<file path="config.mk">
export PLATFORM = ihp-sg13g2
export DESIGN_NAME = word_assembler
export DESIGN_NICKNAME = d
export VERILOG_FILES = /design/src/rtl/word_assembler.sv
export SDC_FILE = /design/constraint.sdc
export NUM_CORES = 1
export LEC_CHECK = 0
export ABC_AREA = 1
export BUFFER_PORTS_ARGS = -buffer_cell sg13g2_buf_1
export CAP_MARGIN = 20
export CORE_AREA = 20 20 83 86
export CTS_CLUSTER_SIZE = 5
export DETAILED_ROUTE_END_ITERATION = 8
export DIE_AREA = 0 0 103 106
export SLEW_MARGIN = 20
export SYNTH_ARGS = -nofsm -noshare
export SYNTH_HDL_FRONTEND = slang
export SYNTH_SLANG_ARGS = --single-unit
</file>
<file path="constraint.sdc">
create_clock -name clk -period 2.18 [get_ports clk]
set_input_delay 0.109 -clock clk [delete_from_list [all_inputs] [get_ports clk]]
set_output_delay 0.109 -clock clk [all_outputs]
set_load 0.01 [all_outputs]
</file>
<file path="src/rtl/word_assembler.sv">
// Packs SLICES narrow slices into one registered word. The word is valid one cycle after the load that fills the last slice.
// While a word waits for the consumer, loadReady drops and incoming loads are dropped; a handoff edge can also accept the first slice of the next word.
module word_assembler #(
  parameter int SLICE_W = 4,
  parameter int SLICES  = 2,
  parameter int SEL_W   = $clog2(SLICES)
) (
  input  logic                       clk,
  input  logic                       rstN,
  input  logic [SLICE_W-1:0]         dataIN,
  input  logic                       loadEn,
  input  logic [SEL_W-1:0]           loadSel,
  input  logic                       autoMode,
  input  logic                       clear,
  output logic                       loadReady,
  output logic [SLICE_W*SLICES-1:0]  wordOUT,
  output logic                       wordValid,
  input  logic                       wordReady,
  output logic [SLICES-1:0]          fillMask,
  output logic [SEL_W-1:0]           ptr
);

  localparam int WORD_W = SLICE_W * SLICES;
  localparam logic [SEL_W-1:0] LAST_SEL = SEL_W'(SLICES - 1);

  logic              accept;
  logic              handoff;
  logic              write;
  logic              sel_ok;
  logic [SEL_W-1:0]  idx;
  logic [SEL_W-1:0]  ptr_base;
  logic [SLICES-1:0] mask_base;

  logic [WORD_W-1:0] word_n;
  logic [SLICES-1:0] mask_n;
  logic [SEL_W-1:0]  ptr_n;
  logic              valid_n;

  assign loadReady = !wordValid | wordReady;
  assign handoff   = wordValid & wordReady;
  assign accept    = loadEn & loadReady & !clear;
  assign sel_ok    = int'(loadSel) < SLICES;

  // A handoff edge starts the next word from an empty mask and slice 0.
  assign ptr_base  = handoff ? '0 : ptr;
  assign mask_base = handoff ? '0 : fillMask;
  assign idx       = autoMode ? ptr_base : loadSel;
  assign write     = accept & (autoMode | sel_ok);

  always_comb begin
    word_n  = wordOUT;
    mask_n  = mask_base;
    ptr_n   = ptr_base;
    valid_n = 1'b0;
    if (write) begin
      for (int i = 0; i < SLICES; i++) begin
        if (idx == SEL_W'(i)) begin
          word_n[i*SLICE_W +: SLICE_W] = dataIN;
          mask_n[i]                    = 1'b1;
        end
      end
      if (autoMode) begin
        ptr_n = (ptr_base == LAST_SEL) ? '0 : ptr_base + SEL_W'(1);
      end
    end
    valid_n = &mask_n;
    if (clear) begin
      word_n  = '0;
      mask_n  = '0;
      ptr_n   = '0;
      valid_n = 1'b0;
    end
  end

  always_ff @(posedge clk or negedge rstN) begin
    if (!rstN) begin
      wordOUT   <= '0;
      fillMask  <= '0;
      ptr       <= '0;
      wordValid <= 1'b0;
    end else begin
      wordOUT   <= word_n;
      fillMask  <= mask_n;
      ptr       <= ptr_n;
      wordValid <= valid_n;
    end
  end

endmodule

</file>
* After elaboration in Yosys (flattened, before gate mapping) *
Index checks and enable logic that the tools add are counted.

operators by class
  add/sub/neg operators = 1
  equality and inequality tests = 1
  muxes and demuxes = 16
  bitwise operators = 4
  reduce and logical (&&, ||, !) cells = 7

operator list
  kind                 number
  $mux 8               2
  $mux 1               9
  $mux 4               2
  $mux 2               3
  $reduce_and 2->1     3
  $reduce_bool 2->1    2
  $and 1x1->1          3
  $logic_not 1->1      2
  $ne 2x2->1 const B   1
  $add 1x1->1 const B  1
  $or 1x1->1           1

storage, ports and cells
  flip-flop bits (word level) = 12
  input bits = 11
  logic and storage cells = 34

* Longest topological paths before layout *
Gate-level depths: netlist (run 1).

  depth in word-level cells = 7
  depth in mapped cells = 8

* Worst setup path after synthesis (run 1) *
No wires, ideal clock.

  kind = reg-to-reg
  start point = register wordValid
  end point = register wordOUT[0]
  data arrival time = 668 ps
  data required time = 2063 ps
  slack = 1395 ps
  cell stages (with the launch flop) = 9
  clock period less this slack = 785 ps
  path through = dfrbpq_1 nand2_1 nand2_2 nand2_1 nand2_1 nand2_2 inv_4 nand2_1 nand2_1

on the way
  cells in the longest elaborated chain, start to end = 6
  elaborated cells between the ends (all ways) = 10
  classes of those cells = eq/ne: 1; mux: 2; bitwise: 4; reduce/logical: 3

RTL lines
  item                            line  RTL
  from (decl)                     17    output logic wordValid,
  from (signal assigned)          85    wordValid <= valid_n;
  $logic_not 1->1                 39    assign loadReady = !wordValid | wordReady;
  $or 1x1->1                      39
  $and 1x1->1 (2 in a row)        41    assign accept = loadEn & loadReady & !clear;
  $reduce_bool 2->1 (no line)     -
  $reduce_and 2->1 (no line) (*)  -
  to (signal assigned)            82    wordOUT <= word_n;
  to (decl)                       16    output logic [SLICE_W*SLICES-1:0] wordOUT,

Mark *: on every way between the ends. The rest lies on a longest branch, timed or not.
A chain may end at the register's enable or synchronous reset.

* Final worst setup path (run 1) *
  start point = register wordValid
  end point = register wordOUT[2]

The elaborated chain is that of the path after synthesis.

==> metrics, run 1 <==
Wirelength per Cell roughly 23 µm; top cells by area, synth sg13g2_dfrbpq_1 59%, sg13g2_nand2_1 15%, sg13g2_nand3_1 9.9%; average footprint of a synthesized cell 16.45 µm²; I/O pin cnt 24; number of H-tree levels 1; classification of the worst setup path reg2reg; Crit Reg-Reg Endpoint wordOUT[2]; total grt overflow 0; outcome completed; clock net sink count 12; count of final setup violators 0; share of the synthesized area in the top cell type 0.5859; DIE WIDTH 103 µm; Bufs on Longest Clock Path 2; leakage 162.4 nW; via total after detailed routing 480; pin slew with the least headroom to its limit 0.1893 ns; Syn. warnings 1; global-route wire length before repair roughly 3200 µm; crit path DAT 0.91 ns; max-cap violation count 0; crit-path max FO 5; violation count after the first detailed-routing iteration 15; non-filler cells in the finished layout 89; clock transition at the registers of the reported paths 0.07 ns; Internal between 0.3 and 0.4 mW; Final Skew approximately 0.00023 ns; post-synthesis to final-layout area growth 20.80%; power after layout 0.4250 mW; vias per inst 5.393; cts bufs inserted 3; Metal3 track utilization from global routing 0.05201; final non-filler cell area about 1200 µm²; worst hold path class in2reg; Peak supply drop 3.633 mV; post-CTS setup-driven buffer insertion count 0; Detail Route Antenna Nets 0; initial antenna violation count 0; # port buffers 23; effective utilization at floorplan 0.2659; logic gate share of total power 0.089; Die Outline Area 10,920 µm²; post-DP HPWL ~1700 µm; worst hold path endpoint fillMask[0]; share of post-route cells with drive strength above 1 0.1348; routing usage on Metal4 0; Max Slew Vio Count 0; setup slack, reg-to-reg 1.32 ns; unrepaired setup endpoints after global routing false; clock root buffer master sg13g2_buf_2; Clk network pwr share 0.171; Hold Path Origin clear; Die Span Y about 110 µm; Pwr per Cell Area 350.6 nW/µm²; largest net degree at the start of global routing 9; post-synthesis cell count 61; Worst EP required between 2 and 2.5 ns; CTS tree done; share of power burned in registers 0.740; vias in the first global route 543; routed wire length 2010 µm; Net Count, Synth 72; Highest Clock Rate 1.167 GHz; Hold Crit Depth 2; setup TNS 0 ns; Site Rows 16; dominant cell type by area after synthesis sg13g2_dfrbpq_1; number of antenna cells inserted 0; power dissipated by switching net loads 0.07195 mW; placed inst area 1185 µm²; share of synthesized area occupied by flip-flops and latches 0.5859; worst-skew pair later-pin latency 0.17 ns; cell area after technology mapping 1003 µm²; Critical Path End Type register; post-route clock period utilization 0.3932; peak-usage layer in the global routing report Metal2; final hold violation count 0; global placement routability congestion 0.5155; number of nets in the layout 102; total of hold buffers inserted after clock tree synthesis 0; max_slew headroom 0.9245; startpoint of the worst register-to-register path wordValid; DRC errors left 0; Synth cell types 15; number of placed cells counting well taps 86; Critical Path Start Type register; Min Hold Slack 0.1014 ns; first drt pass iteration count 4; standard cell core area around 3800 µm²; switching share of power 0.1693; Tmin final 0.8572 ns; number of tap cells added at floorplan 0; count of cells resized by post-cts repair 0; number of max-fanout violations in the final report 0; global-route usage over all layers 0.02794; Worst R2R Path Depth 8; synthesized flop and latch total 12; Metal2 Track Usage GR 0.06069
[cell usage in the layout (no fill, tap or decap), types with 2 or more instances in the layout]
cell type,netlist,final
sg13g2_nand2_1,21,21
sg13g2_nand3_1,11,11
sg13g2_buf_2,0,3
sg13g2_buf_1,0,25
sg13g2_dfrbpq_1,12,12
sg13g2_inv_1,2,2
sg13g2_nand2_2,5,5
[cells by family after synthesis]
logic type,after synthesis,synth area share
compound gates,3,0.02890
flops,12,0.5859
simple gates,42,0.3563
buf+inv,4,0.02893
[how the worst max path moves through the flow]
stage | start | to | slack (ns) | cells past startpoint
after global routing | wordValid | wordOUT[3] | 1.23 | 8
after global placement | wordValid | wordOUT[3] | 1.37 | 8
after floorplan | wordValid | wordOUT[0] | 1.39 | 8
final | wordValid | wordOUT[2] | 1.32 | 8
after CTS | wordValid | wordOUT[2] | 1.31 | 8
after detailed placement | wordValid | wordOUT[2] | 1.34 | 8
[Yosys cell counts]
cell             number
sg13g2_a22oi_1        1
sg13g2_nor2_2         1
sg13g2_nand2_2        5
sg13g2_inv_4          1
sg13g2_nor2b_1        1
sg13g2_a21oi_1        1
sg13g2_nand2b_1       1
sg13g2_nand3_1       11
sg13g2_inv_1          2
sg13g2_nand2b_2       1
sg13g2_nor2_1         1
sg13g2_dfrbpq_1      12
sg13g2_o21ai_1        1
sg13g2_inv_2          1
sg13g2_nand2_1       21
[layer usage]
metal,vias to the layer above,wire (µm),share of wire
Metal5,-,0,0
Metal4,0,3,0.0015
Metal3,3,1096,0.55
Metal2,210,911,0.45
Metal1,267,-,-
[critical path, cell delays in order, from the launching register on]
cell and delay [ns]:
sg13g2_dfrbpq_1 0.22, sg13g2_nand2_1 0.13, sg13g2_nand2_2 0.07, sg13g2_nand2_1 0.05
sg13g2_nand2_1 0.06, sg13g2_nand2_2 0.10, sg13g2_inv_4 0.04, sg13g2_nand2_1 0.05
sg13g2_nand2_1 0.04
[metrics by stage]
step	worst slack, ns	util
after CTS	1.310	0.3212
after floorplan	1.395	-
final	1.323	0.3212
after global placement	1.369	0.3139
after detailed placement	1.336	0.3139
after global routing	1.231	0.3212
[state kept, by name, indices dropped and copies added, names as in the netlist]
name	count
wordOUT	8
wordValid	1
fillMask	2
ptr	1
[layout make-up]
| type | count | area [µm²] |
|---|---|---|
| fillers | 264 | 2562 |
| clock buffers | 3 | 27.22 |
| flip-flops and latches | 12 | 587.9 |
| multi-input cells | 45 | 386.5 |
| inverters | 4 | 29.03 |
| repair buffers | 25 | 181.4 |
[power by group through the flow]
stage | clock network [mW] | logic [mW] | registers [mW]
6_report | 0.0727 | 0.0378 | 0.314
5_1_grt | 0.0811 | 0.0435 | 0.315
4_1_cts | 0.0735 | 0.0390 | 0.315
3_5_place_dp | 0 | 0.0389 | 0.321
3_3_place_gp | 0 | 0.0386 | 0.321
2_1_floorplan | 0 | 0.0167 | 0.323
Power figures use the tool's default switching activity.
==> inputs of run 2 (changes only) <==
Settings changed: ABC_AREA 1 to 0.
Clock period 2.18 ns to 0.9 ns, I/O delays scaled along.
==> run 2 against run 1 <==
Largest cell class unchanged. Synthesized area up 9.4%. Final cell count down 1.1%. Fmax up 2.2%. Design area up 12%. Total power rose to 2.6 times the previous value. First-iteration DRC count up 100%.
==> metrics, run 2 <==
dominant cell type by area after synthesis sg13g2_dfrbpq_1; leakage 153.0 nW (-5.8%); top register by number of flip-flops wordOUT; final hold violation count 0 (unchanged); Die Span Y 106 µm (unchanged); max-cap violation count 0 (unchanged); most common library cell in the layout ignoring fill and taps sg13g2_buf_1; initial antenna violation count 0 (unchanged); Critical Path End Type register; Wirelength per Cell 25.45 µm (+13%); total grt overflow 0 (unchanged); Tmin final 0.8388 ns (-0.01845 ns); number of tap cells added at floorplan 0 (unchanged); synthesized flop and latch total 12 (unchanged); post-route clock period utilization 0.9320 (+0.5387); via total after detailed routing 479 (-0.21%); global-route wire length before repair 3549 µm (+9.8%); Site Rows 16 (unchanged); count of final setup violators 0 (unchanged); DIE WIDTH 103 µm (unchanged); largest net degree at the start of global routing 9 (unchanged); Largest regs wordOUT x8, fillMask x2; Syn. warnings 1 (unchanged); Bufs on Longest Clock Path 2 (unchanged); Die Outline Area 10,920 µm² (unchanged); clock transition at the registers of the reported paths 0.06 ns (about the same); number of antenna cells inserted 0 (unchanged); max_slew headroom 0.9276 (+0.003084); cts bufs inserted 3 (unchanged); non-filler cells in the finished layout 88 (-1.1%); clock net sink count 12 (unchanged); standard cell core area 3774 µm² (unchanged); cell types with the highest counts after synthesis 14 x sg13g2_nor2b_1, 12 x sg13g2_dfrbpq_1, 9 x sg13g2_mux2_1; number of max-fanout violations in the final report 0 (unchanged); Net Count, Synth 68 (-5.6%); Synth cell types 18 (+3); outcome completed; Max Slew Vio Count 0 (unchanged); classification of the worst setup path reg2reg; first drt pass iteration count 3 (-1); Pwr per Cell Area 803.7 nW/µm² (+130%); leading cell types in the layout, fill and taps excluded 26 x sg13g2_buf_1, 13 x sg13g2_nor2b_1, 10 x sg13g2_dfrbpq_1; Post-synth top flop sg13g2_dfrbpq_1; vias per inst 5.443 (+0.93%); average footprint of a synthesized cell 19.26 µm² (+17%); post-route Metal2 wirelength 1094 µm (+20%); # port buffers 23 (unchanged); post-synthesis to final-layout area growth 23.64%; fill cell count 261 (-1.1%); post-CTS setup-driven buffer insertion count 0 (unchanged); cell area after technology mapping 1098 µm² (+9.4%); global-route usage over all layers 0.03121 (+0.003275); vias in the first global route 540 (-0.55%); number of nets in the layout 101 (-0.98%); Metal4 routed wirelength 7 µm (+130%); violation count after the first detailed-routing iteration 30 (+15); worst-skew pair later-pin latency 0.16 ns (about the same); DRC errors left 0 (unchanged); routed wire length 2240 µm (+11%); worst hold path class in2async; Worst EP required 0.95 ns (-1.29 ns); setup TNS 0 ns (unchanged); share of the synthesized area in the top cell type 0.5356 (-0.05034); share of synthesized area occupied by flip-flops and latches 0.5356 (-0.05034); clock root buffer master sg13g2_buf_2; number of H-tree levels 1 (unchanged); crit path DAT 0.89 ns (-0.02 ns); pin slew with the least headroom to its limit 0.1816 ns (-0.007733 ns); global placement routability congestion 0.5279 (+2.4%); number of placed cells counting well taps 85 (-1.2%); Largest register FFs 8 (unchanged); wire length on Metal3 1138 µm (+3.8%); crit-path max FO 5 (unchanged); Highest Clock Rate 1.192 GHz (+2.2%); I/O pin cnt 24 (unchanged); effective utilization at floorplan 0.2909 (+0.02500); post-synthesis cell count 57 (-6.6%); Detail Route Antenna Nets 0 (unchanged); Peak supply drop 2.774 mV (-24%); Critical Path Start Type register; top cells by area, synth sg13g2_dfrbpq_1 54%, sg13g2_mux2_1 15%, sg13g2_nor2b_1 12%; Final Skew 0.001422 ns (+0.001194 ns); share of post-route cells with drive strength above 1 0.1250 (-0.009831); CTS tree done; post-DP HPWL 1879 µm (+8.1%); unrepaired setup endpoints after global routing false; most frequently used cell type in the post-synthesis netlist sg13g2_nor2b_1; total of hold buffers inserted after clock tree synthesis 0 (unchanged)
## run 2: area by class of cell
cell class,instances,area [µm²],share of cell area
flip-flops and latches,12,591.5,0.4358
clock buffers,3,27.22,0.02005
inverters,1,5.443,0.004011
repair buffers,30,239.5,0.1765
multi-input cells,42,493.5,0.3636
## run 2: what timing repair did
| item | in CTS | in global routing |
|---|---|---|
| endpoints found under the setup margin | 0 | 4 |
| gates resized for setup | 0 | 3 |
| hold endpoints to repair | 0 | 0 |
## run 2: report_power, final
group          total (mW)  internal (mW)  switching, mW
clock               0.165         0.0666         0.0980
combinational       0.149         0.0819         0.0675
sequential          0.776          0.762         0.0141
## run 2: path summary, 6_finish.rpt
path / startpoint / to / cells after the start / slack, ns
setup / recovery: ptr / wordOUT[5] / 4 / 0.06
hold / removal: rstN / wordOUT[1] / 1 / 0.14
setup reg to reg: ptr / wordOUT[5] / 4 / 0.06
hold reg to reg: fillMask[0] / fillMask[0] / 2 / 0.33
max in group asynchronous: rstN / fillMask[0] / 2 / 0.56
min in group clk: dataIN[2] / wordOUT[2] / 3 / 0.14
## run 2: per-layer routing
metal	vias up	global-route usage	part of all wire
Metal1	270	-	-
Metal2	207	0.07494	0.49
Metal3	2	0.05300	0.51
Metal4	0	0	0.0031
Metal5	-	0	0
## run 2: through the flow
step                cell area [µm²]  hold slack, ns  worst slack [ns]  power (mW)    util
floorplan                      1098          0.1420           0.02479      0.8698       -
global placement               1323          0.2932           0.07864      0.9371  0.3505
detailed placement             1323          0.2912           0.05269      0.9394  0.3505
CTS                            1350          0.1366           0.04874       1.098  0.3577
global route                   1357          0.1369          0.009937       1.132  0.3596
finish                         1357          0.1421           0.06124       1.091  0.3596
## run 2: cell families (layout without fill, tap and decap cells)
group,after synthesis,count (layout),synth area share
flip-flops,12,12,0.5356
AND/OR/NAND/NOR,27,27,0.2314
AO/OA/AOI/OAI,5,5,0.04787
buffers and inverters,3,34,0.01818
multiplexers,10,10,0.1670
## run 2: worst max-delay path, stage by stage, from the launching register on
cell and delay (ns):
sg13g2_dfrbpq_2 0.21, sg13g2_mux2_1 0.14, sg13g2_a22oi_1 0.08, sg13g2_buf_2 0.13
sg13g2_mux2_1 0.17
